### src/rtl/apu_reg_writer_pkg.sv
// Shared definitions for the APU register writer: register offsets, toggle indices,
// FSM encoding and address decode helpers.
package apu_reg_writer_pkg;

  localparam int unsigned NUM_REGS = 24;
  localparam int unsigned REG_W    = 8;
  localparam int unsigned BANK_W   = NUM_REGS * REG_W;
  localparam int unsigned RC_W     = 4;

  localparam logic [7:0] ADDR_4000 = 8'h00;
  localparam logic [7:0] ADDR_4003 = 8'h03;
  localparam logic [7:0] ADDR_4007 = 8'h07;
  localparam logic [7:0] ADDR_400B = 8'h0B;
  localparam logic [7:0] ADDR_400F = 8'h0F;
  localparam logic [7:0] ADDR_4017 = 8'h17;

  localparam int unsigned RC_PULSE1   = 0;
  localparam int unsigned RC_PULSE2   = 1;
  localparam int unsigned RC_TRIANGLE = 2;
  localparam int unsigned RC_NOISE    = 3;

  // Bit n set when register $4000+n exists ($09, $0D, $14, $16 are holes)
  localparam logic [NUM_REGS-1:0] ADDR_VALID_MASK = 24'hAFDDFF;

  typedef enum logic {
    ST_ADDR = 1'b0,
    ST_DATA = 1'b1
  } state_t;

  function automatic logic addr_valid(input logic [7:0] addr);
    logic ok;
    ok = 1'b0;
    if (addr < 8'(NUM_REGS)) ok = ADDR_VALID_MASK[addr[4:0]];
    return ok;
  endfunction

  // Length/reload registers sit at $03/$07/$0B/$0F; bits [3:2] select the channel
  function automatic logic is_reload(input logic [7:0] addr);
    return (addr[7:4] == 4'h0) && (addr[1:0] == 2'b11);
  endfunction

endpackage

### src/rtl/apu_reg_writer_byte_timeout.sv
// Inter-byte idle counter: cleared on frame start, counts enabled cycles and
// flags the cycle in which the count sits at TIMEOUT-1.
module byte_timeout #(
  parameter int unsigned TIMEOUT   = 8192,
  parameter int unsigned TIMEOUT_W = 14
) (
  input  logic clk,
  input  logic rst,
  input  logic clr,
  input  logic en,
  output logic expired_c
);

  localparam logic [TIMEOUT_W-1:0] LAST = TIMEOUT_W'(TIMEOUT - 1);

  logic [TIMEOUT_W-1:0] cnt_q;

  // Saturates at LAST so a stale count never wraps back into range
  always_ff @(posedge clk) begin
    if (rst) begin
      cnt_q <= '0;
    end else if (clr) begin
      cnt_q <= '0;
    end else if (en && (cnt_q != LAST)) begin
      cnt_q <= cnt_q + TIMEOUT_W'(1);
    end
  end

  assign expired_c = en && (cnt_q == LAST);

endmodule

### src/rtl/apu_reg_writer.sv
// Decodes {address, data} byte pairs from the UART into the $4000-$4017 register bank
// and emits per-channel reload toggles.
module apu_reg_writer
  import apu_reg_writer_pkg::*;
#(
  parameter int unsigned TIMEOUT   = 8192,
  parameter int unsigned TIMEOUT_W = 14
) (
  input  logic                clk,
  input  logic                rst,
  input  logic [7:0]          rx_data,
  input  logic                rx_valid,
  output logic [BANK_W-1:0]   apu_regs,
  output logic [RC_W-1:0]     reg_change,
  output logic                wr_strobe,
  output logic                frame_err
);

  state_t     state_q, state_d;
  logic [7:0] addr_q, addr_d;
  logic       wr_c, err_c;
  logic       tmo_clr_c, tmo_en_c, expired_c;

  assign tmo_clr_c = (state_q == ST_ADDR) && rx_valid;
  assign tmo_en_c  = (state_q == ST_DATA) && !rx_valid;

  byte_timeout #(
    .TIMEOUT   (TIMEOUT),
    .TIMEOUT_W (TIMEOUT_W)
  ) u_timeout (
    .clk       (clk),
    .rst       (rst),
    .clr       (tmo_clr_c),
    .en        (tmo_en_c),
    .expired_c (expired_c)
  );

  // Frame decode; rx_valid takes priority over an expiring timeout
  always_comb begin
    state_d = state_q;
    addr_d  = addr_q;
    wr_c    = 1'b0;
    err_c   = 1'b0;
    case (state_q)
      ST_ADDR: begin
        if (rx_valid) begin
          addr_d  = rx_data;
          state_d = ST_DATA;
        end
      end
      ST_DATA: begin
        if (rx_valid) begin
          if (addr_valid(addr_q)) wr_c = 1'b1;
          else                    err_c = 1'b1;
          state_d = ST_ADDR;
        end else if (expired_c) begin
          err_c   = 1'b1;
          state_d = ST_ADDR;
        end
      end
      default: state_d = ST_ADDR;
    endcase
  end

  always_ff @(posedge clk) begin
    if (rst) begin
      state_q    <= ST_ADDR;
      addr_q     <= '0;
      apu_regs   <= '0;
      reg_change <= '0;
      wr_strobe  <= 1'b0;
      frame_err  <= 1'b0;
    end else begin
      state_q   <= state_d;
      addr_q    <= addr_d;
      wr_strobe <= wr_c;
      frame_err <= err_c;
      if (wr_c) begin
        apu_regs[{addr_q[4:0], 3'b000} +: REG_W] <= rx_data;
        if (is_reload(addr_q)) reg_change[addr_q[3:2]] <= ~reg_change[addr_q[3:2]];
      end
    end
  end

endmodule

### config.mk
export PLATFORM = asap7
export DESIGN_NAME = apu_reg_writer
export DESIGN_NICKNAME = d
export VERILOG_FILES = /design/src/rtl/apu_reg_writer_pkg.sv /design/src/rtl/apu_reg_writer_byte_timeout.sv /design/src/rtl/apu_reg_writer.sv
export SDC_FILE = /design/constraint.sdc
export NUM_CORES = 1
export LEC_CHECK = 0
export BUFFER_PORTS_ARGS = -buffer_cell BUFx2_ASAP7_75t_R
export CAP_MARGIN = 10
export CORE_MARGIN = 1
export CORE_UTILIZATION = 61
export CORNER = BC
export DETAILED_ROUTE_END_ITERATION = 8
export HOLD_SLACK_MARGIN = 8.0
export PLACE_DENSITY = 0.87
export SLEW_MARGIN = 20
export SYNTH_ARGS = -nofsm -noshare
export SYNTH_HDL_FRONTEND = slang
export SYNTH_HIERARCHICAL = 1
export SYNTH_MINIMUM_KEEP_SIZE = 0
export SYNTH_SLANG_ARGS = --single-unit
### constraint.sdc
# times in ps, capacitances in fF
create_clock -name clk -period 320 [get_ports clk]
set_clock_uncertainty 5 [all_clocks]
set_input_delay 48 -clock clk [delete_from_list [all_inputs] [get_ports clk]]
set_output_delay 48 -clock clk [all_outputs]
set_load 1 [all_outputs]
* Word-level counts from Yosys, hierarchy flattened
Memories as Yosys holds them, arrays and structs flattened. A register that Yosys moved wholly into a read port is not among the register bits. Cells that the tools add are included.
Storage, ports and cells: bits in registers 221, ROM bits 32, bits of input ports 11, output and inout bits 198, memories kept 1
Memory list:
- (no name shown) | depth 32, width 1, rd ports 1, clocked after memory_dff 1, wr ports 0, RTL line apu_reg_writer_pkg.sv:33 | if (addr < 8'(NUM_REGS)) ok = ADDR_VALID_MASK[addr[4:0]];
Operators by class: add/sub/neg operators 2, magnitude comparators 4, eq/ne operators 3, shifts and indexed selects 2, muxes and demuxes 22, bitwise gates (word level) 2, reductions and logical operators 12
Operator list (count):
- $bwmux W192 | 1
- $shift A8 B10 Y192 const A | 1
- $shiftx A8 B10 Y192 | 1
- $mux W1 | 15
- $add A14 B1 Y14 const B | 1
- $eq A14 B13 Y1 const B | 1
- $ne A14 B13 Y1 const B | 1
- $mux W5 | 2
- $neg A8 Y10 | 1
- $lt A8 B5 Y1 const B | 1
- $logic_and A1 B1 Y1 | 6
- $lt A5 B6 Y1 const B | 1
- $bwmux W4 | 1
- $logic_not A4 Y1 | 1
- $reduce_and A2 Y1 | 2
- $reduce_or A2 Y1 | 2
- $lt A2 B3 Y1 const B | 1
- $bmux W1 S2 | 1
- $demux W1 S2 | 1
- $eq A2 B2 Y1 const B | 1
- $ge A2 B1 Y1 const B | 1
- $not A1 Y1 | 2
- $pmux W1 S2 | 1
- $logic_not A1 Y1 | 1

* Depth between registers and ports, before layout
Gate-level depths: netlist (run 1).
depth in word-level cells 9, depth in mapped cells 8, gate-level depth less buffers 6

* Hierarchy
Netlist (run 1), hierarchy kept.
Modules (own cells, without submodules):
- apu_reg_writer | times used 1, cells an instance 1097, area an instance 135.055 µm², seq. area each 60.653 µm²
- byte_timeout | times used 1, cells an instance 84, area an instance 10.731 µm², seq. area each 4.082 µm²

* Worst setup path before layout (run 1)
OpenSTA, ideal clock, no wires.
path type register to register, start point reg addr_q[3], end point reg apu_regs[181], arrival time 199.6 ps, path slack 100.0 ps, stages on the path, launching flop included 8, path buffers 2, path through DFFHQNx1 -> OA211x2 -> NAND3x2 -> BUFx6f -> BUFx12f -> OR4x1 -> OR5x1 -> NAND2x1
On the way: word-level cells in the longest chain between the ends 7, elaborated cells between the ends (all ways) 11
Ends and longest elaborated chain:
- start, declared | RTL line apu_reg_writer.sv:20 | logic [7:0] addr_q, addr_d;
- start signal, assigned | RTL line apu_reg_writer.sv:75 | addr_q <= addr_d;
- $lt A8 B5 Y1 | RTL line apu_reg_writer_pkg.sv:33
- $mux W1 | RTL line apu_reg_writer_pkg.sv:33
- $mux W1 | RTL line apu_reg_writer.sv:52 | if (rx_valid) begin
- $mux W1 | RTL line apu_reg_writer.sv:44 | case (state_q)
- $mux W1 | RTL line apu_reg_writer.sv:53 | if (addr_valid(addr_q)) wr_c = 1'b1;
- $mux W1 | RTL line apu_reg_writer.sv:52
- $mux W1 | RTL line apu_reg_writer.sv:44
- end signal, assigned by index | RTL line apu_reg_writer.sv:79 | apu_regs[{addr_q[4:0], 3'b000} +: REG_W] <= rx_data;
- end, declared | RTL line apu_reg_writer.sv:13 | output logic [BANK_W-1:0] apu_regs,
Parallel ways exist; a longest one is shown, timed or not. The select of a mux whose other input is x is not followed. A chain may end at the register's enable or synchronous reset.

* Final worst setup path (run 1)
start point reg addr_q[1], end point reg apu_regs[54]
Same word-level chain as after synthesis.

==> results of run 1 <==
[cells by family (layout without fill, tap and decap cells)]
logic type / count (synthesis) / after routing
compound gates: 229 / 229
xor+xnor: 1 / 1
buf+inv: 314 / 498
flops: 222 / 222
simple gates: 415 / 415
[cells in the mapped netlist (all sizes together)]
cell type	number
INV	228
DFFHQN	222
NAND2	116
OA211	105
OR3	94
BUF	86
OAI21	52
AND2	42
AND3	35
AO21	35
NOR2	30
OR4	26
AND4	22
OA21	20
OR2	19
AND5	15
OR5	12
AOI21	11
AO31	2
AO32	2
NAND3	2
NOR3	2
AO33	1
OA31	1
XNOR2	1
[per-stage QoR]
| stage | instance area (um^2) | hold slack, ps | worst slack, ps |
|---|---|---|---|
| after CTS | 166 | 9.34 | 68.3 |
| final | 166 | 13.7 | 57.5 |
| after global placement | 159 | 37.0 | 58.1 |
| after detailed placement | 159 | 37.4 | 53.8 |
| after global routing | 166 | 10.8 | 57.6 |
| after floorplan | 146 | 35.9 | 100 |
[registers in the layout, summed over array words and instances, names as in the netlist, named ones only]
name / cells
reg_change: 4
apu_regs: 192
state_q: 1
frame_err: 1
addr_q: 8
u_timeout/cnt_q: 14
wr_strobe: 1
[area by class of cell]
type,instances,share of cell area
clock inverter,1,0.000440
sequential,222,0.391
timing repair buffer,225,0.101
inverter,228,0.0603
multi-input combinational,645,0.389
clock buffer,44,0.0398
tap,112,0.0197
[placed cells by master, fill, tap and decap left out, drive strengths merged, types with 15 or more instances in the layout]
master and instances:
AND2 42, AND3 35, AND4 22, AND5 15, AO21 35, BUF 269, DFFHQN 222, INV 229
NAND2 116, NOR2 30, OA21 20, OA211 105, OAI21 52, OR2 19, OR3 94, OR4 26
[report_power, final]
group | leakage, nW | switching [mW] | total, mW | internal, mW
Clock | 5.57 | 0.383 | 0.888 | 0.505
Sequential | 36.6 | 0.00737 | 1.06 | 1.06
Combinational | 66.6 | 0.110 | 0.149 | 0.0398
[worst register-to-register path: cells and delay by family (launching register included)]
family	cells	stage delay, ps
compound gates	1	15
buf+inv	1	44
flops	1	78
simple gates	3	108
[worst paths after layout]
path,startpoint,to,slack (ps),cells after the start
setup / recovery,addr_q[1],apu_regs[54],58,5
hold / removal,rx_data[3],apu_regs[43],14,2
setup reg to reg,addr_q[1],apu_regs[54],58,5
hold reg to reg,apu_regs[102],apu_regs[102],38,2
[metal layers]
layer / GRT usage / vias to the layer above / routed length [um] / part of all wire
M6: 0 / 0 / 0 / 0
M2: 0.298 / 5795 / 1120 / 0.32
M4: 0.0375 / 196 / 499 / 0.14
M3: 0.280 / 1044 / 1740 / 0.49
M1: - / 4230 / - / -
M5: 0.0352 / 0 / 157 / 0.045
M7: 0 / - / 0 / 0
[timing repair]
action	in CTS	in global routing
hold buffers	5	1
setup buffers	0	0
hold endpoints to repair	9	1
==> results.txt, run 1 <==
Worst Hold Class: in2reg
Die Height: 17.5 um
Post-route ant nets: 0
Register area: 64.7 um^2
Syn_area_per_cell: 0.123 um^2
Peak Freq: 3.81 GHz
Placed insts: 1426
Startpoint types: register
Status: finished, final reports clean
Worst-path clk slew: 14 ps
Row count: 56
Worst IR Drop VDD: 6000 uV
CP max stage cell: DFFHQNx1
Max incr delay on CP: 78 ps
Xor and xnor area share after synthesis: 0.00110
Initial Util: 0.627
TritonCTS Sinks: 222
Synth warnings: 33
GR Overflow Total: 0
Post-synth top area share: 0.444
Final hold vios: 0
Clock insertion delay at the later pin of the skew report: 73 ps
Total chip power: 2.10 mW
CP most frequent cell: AND2x2
CP Capture Type: register
DR WL/cell: 2.38 um
CP Buf/Inv Count: 1
Port buffer count: 208
Max Buffers Root-to-Sink: 3
Setup TNS: 0 ps
Dpl hpwl: 2450 um
Inserted Clock Buffers: 25
Final net count: 1358
Cell type with the highest aggregate area in the netlist: DFFHQNx1
Worst-Margin Slew: 217 ps
Die W: 17.5 um
Simple-Gate Fraction of Synth Area: 0.264
Endpoints failing setup: 0
Max Cap Violations: 0
RSZ-0062 raised after global routing: false
Syn Nets: 1192
Vias: 11265
Dominant cells by area after synthesis: DFFHQNx1, OA211x2, NAND2x1
Adder-Cell Fraction of Synth Area: 0
Seq/Total Area, Yosys: 0.444
Layout area overhead: 13.7%
Tot GR Track Use: 0.134
Clock root buffer: BUFx4
# DRC: 0
CTS resizes: 0
CP required: 376 ps
First-pass GRT wire length: 5280 um
#FFs+latches synth: 222
Arrival time worst endpoint: 319 ps
Post-Syn Instances: 1181
Vias per inst: 7.63
Largest family of logic cells by synthesized area: simple AND/OR/NAND/NOR gates
Final period utilization: 0.820
Power density over the cells: 12700 nW/um^2
Static leakage: 109 nW
Critical path cell sequence: INVx1 > AND2x2 > AND4x1 > AND2x2 > OA21x2
TritonRoute pass-1 iters: 5
Full die area: 305 um^2
Post-synth cell types: 34
Layout Cells excl Fill: 1477
Max_slew headroom: 0.322
Routability Congestion: 0.596
Core Util, Final: 0.712
Initial drt markers: 317
H-tree depth: 1
Worst-path fanout max: 19
Share of layout cells above drive strength 1: 0.344
Critical path's top delay family: simple AND/OR/NAND/NOR gates
Core Region: 233 um^2
Top Ports: 209
Post-Syn Area: 146 um^2
Number of global-route vias before repair: 10043
Routed WL: 3520 um
Largest net degree at the start of global routing: 87
Final Critical Period: 262 ps
CTS tree: built
Footprint of the multi-input gates: 64.4 um^2
Fill cells: 1117
N_diodes: 0
Compound-gate portion of the synthesized area: 0.177
CP Class: reg2reg
Pins Over Slew Limit: 0
No activity file was read; power rests on OpenSTA's default activity.
==> run 2: changes to the inputs <==
--- a/config.mk
+++ b/config.mk
@@ -8,11 +8,11 @@
 export BUFFER_PORTS_ARGS = -buffer_cell BUFx2_ASAP7_75t_R
 export CAP_MARGIN = 10
 export CORE_MARGIN = 1
-export CORE_UTILIZATION = 61
+export CORE_UTILIZATION = 51
 export CORNER = BC
 export DETAILED_ROUTE_END_ITERATION = 8
 export HOLD_SLACK_MARGIN = 8.0
-export PLACE_DENSITY = 0.87
+export PLACE_DENSITY = 0.78
 export SLEW_MARGIN = 20
 export SYNTH_ARGS = -nofsm -noshare
 export SYNTH_HDL_FRONTEND = slang
==> constraint.sdc (replaced) <==
# times in ps, capacitances in fF
create_clock -name clk -period 215 [get_ports clk]
set_clock_uncertainty 5 [all_clocks]
set_input_delay 32.25 -clock clk [delete_from_list [all_inputs] [get_ports clk]]
set_output_delay 32.25 -clock clk [all_outputs]
set_load 1 [all_outputs]
==> run 2 against run 1 <==
Via count up 3.6%. First-iteration DRC count rose by 1.9%. Die area increased by 17%. Cell area up 5.3%. Non-clock buffer count increased by 87. Sequential share of layout area fell by 2.0 points. Final cell count rose by 6.5%. Global-route usage down 1.3 points. Clock power rose by 41%. Sequential power increased by 49%. Power grew 48%. Hold slack got worse by 2.9 ps. Largest cell class is now multi-input combinational cells.
==> results.txt, run 2 (synthesis gave the netlist of run 1 again) <==
Final net count: 1445 (+6.4%)
Reg2Reg Launch Point: addr_q[1]
Status: finished, final reports clean
N_diodes: 0 (unchanged)
Layout area overhead: 19.8%
Inserted Clock Buffers: 25 (unchanged)
CP Capture Type: register
Clock insertion delay at the later pin of the skew report: 72 ps (about the same)
Routed WL: 3740 um (+6.2%)
Final hold vios: 0 (unchanged)
Number of cells on the critical path: 5 (unchanged)
Max Cap Violations: 0 (unchanged)
Startpoint types: register
Hold slack: 10.9 ps (-2.87 ps)
Max incr delay on CP: 55 ps (-24 ps)
CP Class: reg2reg
Initial Util: 0.517 (-0.110)
Final Critical Period: 213 ps (-49.6 ps)
Pre-CTS setup slack: -1.62 ps (-55.4 ps)
GR Overflow Total: 0 (unchanged)
Worst IR Drop VDD: 6340 uV (+5.8%)
Die W: 18.9 um (+8.3%)
Vias per inst: 7.42 (-2.7%)
Max reg flops: 192 (unchanged)
CP max stage cell: DFFHQNx1
RSZ-0062 raised after global routing: true
Share of layout cells above drive strength 1: 0.391 (+0.0470)
Critical path's top delay family: simple AND/OR/NAND/NOR gates
Worst-path fanout max: 9 (-10)
Register area: 64.8 um^2 (about the same)
# DRC: 0 (unchanged)
Largest reg by FF count: apu_regs
Most frequent cells in the layout: BUFx2, INVx1, DFFHQNx1, NAND2x1, OA211x2
Post-route ant nets: 0 (unchanged)
PnR worst setup slack: 2.14 ps (-55.4 ps)
Row count: 62 (+11%)
H-tree depth: 1 (unchanged)
Commonest non-fill, non-tap cell in the layout: BUFx2
Footprint of the multi-input gates: 64.9 um^2 (+0.84%)
Core Region: 282 um^2 (+21%)
Clock root buffer: BUFx4
Max Buffers Root-to-Sink: 3 (unchanged)
R2r setup slk: 2 ps (-55 ps)
Total chip power: 3.11 mW (+48%)
Hold depth: 3 (+1)
Dpl hpwl: 2650 um (+8.3%)
TritonRoute pass-1 iters: 4 (-1)
Full die area: 357 um^2 (+17%)
CP most frequent cell: AND2x2
Top Ports: 209 (unchanged)
Final period utilization: 0.990 (+0.170)
Static leakage: 120 nW (+10%)
Min-Delay Endpoint: apu_regs[62]
Arrival time worst endpoint: 270 ps (-49 ps)
DR WL/cell: 2.38 um (-0.24%)
Vias: 11670 (+3.6%)
CP required: 272 ps (-104 ps)
CP Buf/Inv Count: 1 (unchanged)
Hold path start: rx_data[6]
Worst-Margin Slew: 75.4 ps (-141 ps)
TritonCTS Sinks: 222 (unchanged)
First-pass GRT wire length: 5590 um (+5.9%)
Worst reg2reg endpoint: apu_regs[50]
Die Height: 18.9 um (+8.3%)
Power density over the cells: 17800 nW/um^2 (+40%)
Initial drt markers: 323 (+1.9%)
Largest net degree at the start of global routing: 63 (-28%)
Max_slew headroom: 0.764 (+0.442)
Critical path cell sequence: INVx1 > AND2x2 > AND4x1 > AND2x2 > OA21x2
Layout Cells excl Fill: 1573 (+6.5%)
Endpoints failing setup: 0 (unchanged)
Routability Congestion: 0.577 (-3.2%)
R2r worst-path depth: 5 (unchanged)
Fill cells: 1460 (+31%)
Peak Freq: 4.70 GHz (+23%)
Worst-path clk slew: 14 ps (about the same)
Number of global-route vias before repair: 10395 (+3.5%)
Tot GR Track Use: 0.121 (-0.0125)
Pins Over Slew Limit: 0 (unchanged)
CTS tree: built
Top Registers: apu_regs (192), u_timeout/cnt_q (14), addr_q (8)
Worst Hold Class: in2reg
Port buffer count: 208 (unchanged)
Placed insts: 1504 (+5.5%)
## run 2: changes by cell type in the layout (fill, tap and decap cells not counted), moves of 2 or more
cell / before / now
BUFx3: 9 / 61
BUFx2: 217 / 235
BUFx6f: 2 / 19
DFFHQNx1: 222 / 220
DFFHQNx2: 0 / 2
NAND2x1: 116 / 114
NAND2x2: 0 / 2
OR4x1: 23 / 21
OR4x2: 3 / 5
OR5x1: 12 / 10
OR5x2: 0 / 2
## run 2: layout make-up
| type | instances | share of cell area |
|---|---|---|
| Sequential cell | 222 | 0.371 |
| Multi-Input combinational cell | 645 | 0.372 |
| Clock buffer | 42 | 0.0352 |
| Inverter | 228 | 0.0574 |
| Timing Repair Buffer | 312 | 0.144 |
| Tap cell | 124 | 0.0207 |
## run 2: per-stage QoR
step	setup TNS, ps	utilization	instance area, um^2
after floorplan	-0.827	-	146
after global placement	-1.98	0.587	166
after detailed placement	-15.3	0.587	166
after CTS	0	0.614	173
after global routing	-17.4	0.619	175
final	0	0.619	175
## run 2: worst max-delay path by stage
stage	slack, ps	start	to
5_1_grt	-3	addr_q[3]	apu_regs[63]
3_3_place_gp	-2	rx_valid	apu_regs[181]
6_report	2	addr_q[1]	apu_regs[50]
4_1_cts	0.4	addr_q[3]	apu_regs[69]
2_1_floorplan	-0.8	addr_q[3]	apu_regs[181]
3_5_place_dp	-2	addr_q[1]	apu_regs[160]
## run 2: per-layer routing
layer / global-route usage / up-vias / wire length, um
M3: 0.239 / 972 / 1770
M7: 0 / - / 0
M2: 0.292 / 6117 / 1380
M6: 0 / 0 / 0
M1: - / 4401 / -
M4: 0.0308 / 178 / 454
M5: 0.0286 / 2 / 133
## run 2: worst min-delay path, cell delays in order
cell	delay, ps
BUFx2	10
BUFx2	26
OA211x2	28
## run 2: where the power goes
group	total [mW]	switching, mW	internal (mW)
sequential	1.58	0.00963	1.57
combinational	0.276	0.180	0.0958
clock	1.25	0.553	0.697
total	3.11	0.743	2.37
## run 2: repair_timing
item / CTS / global route
pin swaps: 0 / 11
endpoints found under the hold margin: 97 / 0
hold buffers: 19 / 0
setup buffers: 0 / 4
cloned: 0 / 4
resized for setup: 3 / 20
setup endpoints to repair: 12 / 109
==> run 3: changes to the inputs <==
--- a/config.mk
+++ b/config.mk
@@ -5,12 +5,12 @@
 export SDC_FILE = /design/constraint.sdc
 export NUM_CORES = 1
 export LEC_CHECK = 0
-export BUFFER_PORTS_ARGS = -buffer_cell BUFx2_ASAP7_75t_R
 export CAP_MARGIN = 10
 export CORE_MARGIN = 1
-export CORE_UTILIZATION = 51
+export CORE_UTILIZATION = 57
 export CORNER = BC
 export DETAILED_ROUTE_END_ITERATION = 8
+export DONT_BUFFER_PORTS = 1
 export HOLD_SLACK_MARGIN = 8.0
 export PLACE_DENSITY = 0.78
 export SLEW_MARGIN = 20
==> run 3 against run 2 <==
The run now ends with negative setup slack unresolved. Register-to-register slack about the same. Setup slack worse by 5.5 ps. Final cell count down 14%. Combinational power shrank 4%. First-iteration DRC count down 4.0%. Wire length is 5.2% lower. Power is 3.5% lower. Sequential cell count is the same. Cell area is 9.0% lower. Critical endpoint is now apu_regs[58]. Largest power group unchanged.
==> results.txt, run 3 (synthesis gave the netlist of run 1 again) <==
CP Capture Type: register
Inserted Clock Buffers: 25 (unchanged)
Most frequent cells in the layout: INVx1, DFFHQNx1, NAND2x1, OA211x2, OR3x1
Total chip power: 3.00 mW (-3.5%)
Power density over the cells: 18900 nW/um^2 (+6.1%)
M4 WL: 523 um (+15%)
CP required: 277 ps (+5 ps)
Core Util, Final: 0.637 (+0.0176)
H-tree depth: 1 (unchanged)
Port buffer count: 0 (-100%)
Failing checks: negative setup slack
Largest net degree at the start of global routing: 92 (+46%)
Clock insertion delay at the later pin of the skew report: 72 ps (about the same)
Endpoints failing setup: 31 (+31)
Pins Over Slew Limit: 0 (unchanged)
CP Class: in2reg
Post-route ant nets: 0 (unchanged)
Top Registers: apu_regs (192), u_timeout/cnt_q (14), addr_q (8)
CTS tree: built
RSZ-0062 raised after global routing: true
Setup TNS: -45.6 ps (-45.6 ps)
Row count: 58 (-6.5%)
Dpl hpwl: 2450 um (-7.6%)
Placed inst area: 150 um^2 (-9.6%)
Routed WL: 3550 um (-5.2%)
Status: finished, violations left
Largest reg by FF count: apu_regs
Clock power share: 0.384 (-0.018)
Final period utilization: 1.02 (+0.0255)
WL M2: 1250 um (-9.2%)
Worst-path clk slew: 12 ps (about the same)
Top Ports: 209 (unchanged)
Switch share: 0.241 (+0.00220)
Fill cells: 1261 (-14%)
Die Height: 18.0 um (-4.8%)
Sequential share of power: 0.527 (+0.018)
# DRC: 0 (unchanged)
Int Power: 2.28 mW (-3.8%)
Vias: 10822 (-7.3%)
Max Cap Violations: 0 (unchanged)
Full die area: 324 um^2 (-9.4%)
Core Region: 249 um^2 (-12%)
Hold slack: 10.5 ps (-0.373 ps)
Worst-Margin Slew: 203 ps (+128 ps)
Startpoint types: primary input
Commonest non-fill, non-tap cell in the layout: INVx1
Worst IR Drop VDD: 10100 uV (+59%)
Layout Cells excl Fill: 1360 (-14%)
Tot GR Track Use: 0.126 (+0.00512)
Arrival time worst endpoint: 280 ps (+11 ps)
Vias per inst: 7.96 (+7.3%)
Max Buffers Root-to-Sink: 3 (unchanged)
N_diodes: 0 (unchanged)
PnR worst setup slack: -3.33 ps (-5.47 ps)
Max_slew headroom: 0.364 (-0.400)
Wire length on M3: 1640 um (-7.7%)
Placed insts: 1282 (-15%)
Die W: 18.0 um (-4.8%)
Initial Util: 0.584 (+0.0675)
Clock root buffer: BUFx4
Pre-CTS setup slack: -5.97 ps (-4.35 ps)
DR WL/cell: 2.61 um (+9.6%)
Final net count: 1241 (-14%)
Final hold vios: 0 (unchanged)
Worst Hold Class: in2reg
Routability Congestion: 0.582 (+0.95%)
Final Critical Period: 218 ps (+5.47 ps)
First-pass GRT wire length: 5240 um (-6.3%)
R2r setup slk: 1 ps (about the same)
Fin area: 159 um^2 (-9.0%)
TritonRoute pass-1 iters: 4 (unchanged)
Number of global-route vias before repair: 9518 (-8.4%)
Max reg flops: 192 (unchanged)
Static leakage: 105 nW (-12%)
Share of layout cells above drive strength 1: 0.289 (-0.102)
Peak Freq: 4.58 GHz (-2.5%)
TritonCTS Sinks: 222 (unchanged)
Initial drt markers: 310 (-4.0%)
Switching pwr: 0.723 mW (-2.6%)
Layout area overhead: 8.95%
Comb power frac: 0.089 (about the same)
GR Overflow Total: 0 (unchanged)
Worst-path fanout max: 91 (+82)
-- run 3: cell types whose count changed in the layout (fill, tap and decap cells not counted), moves of 2 or more --
cell,change
BUFx4f,-6
BUFx6f,-2
BUFx2,-197
OR5x1,+2
OR5x2,-2
BUFx12,-2
-- run 3: worst paths after layout --
check,startpoint,end,depth (start not counted)
setup / recovery,rst,apu_regs[58],6
hold / removal,rx_data[6],apu_regs[182],4
setup reg to reg,addr_q[3],apu_regs[140],7
hold reg to reg,apu_regs[148],apu_regs[148],2
-- run 3: routing by layer --
layer / part of all wire / track usage
M7: 0 / 0
M6: 0 / 0
M5: 0.037 / 0.0277
M4: 0.15 / 0.0477
M3: 0.46 / 0.245
M2: 0.35 / 0.299
-- run 3: power by group through the flow --
stage | clock, mW | sequential, mW | combinational, mW
5_1_grt | 1.20 | 1.58 | 0.273
2_1_floorplan | 0 | 1.63 | 0.191
4_1_cts | 1.15 | 1.58 | 0.256
6_report | 1.15 | 1.58 | 0.266
3_3_place_gp | 0 | 1.63 | 0.208
3_5_place_dp | 0 | 1.63 | 0.209
-- run 3: what timing repair did --
item                                    in CTS  in global routing
hold endpoints to repair                   214                  3
hold buffers                                25                  2
endpoints found under the setup margin      36                 59
setup buffers                                4                  5
pin swaps                                    3                  4
gates cloned                                 0                  1
-- run 3: final cells by class --
type	count	area, um^2	area share
clock buffers	41	5.54	0.0349
well taps	116	3.38	0.0213
flip-flops and latches	222	64.7	0.408
inverters	228	10.0	0.0631
repair buffers	108	10.2	0.0640
multi-input cells	645	65.0	0.409
-- run 3: worst max-delay path, cell delays in order --
cell     delay [ps]
BUFx2            10
BUFx2            12
BUFx8            24
INVx2            47
BUFx6f           30
OA211x2          50
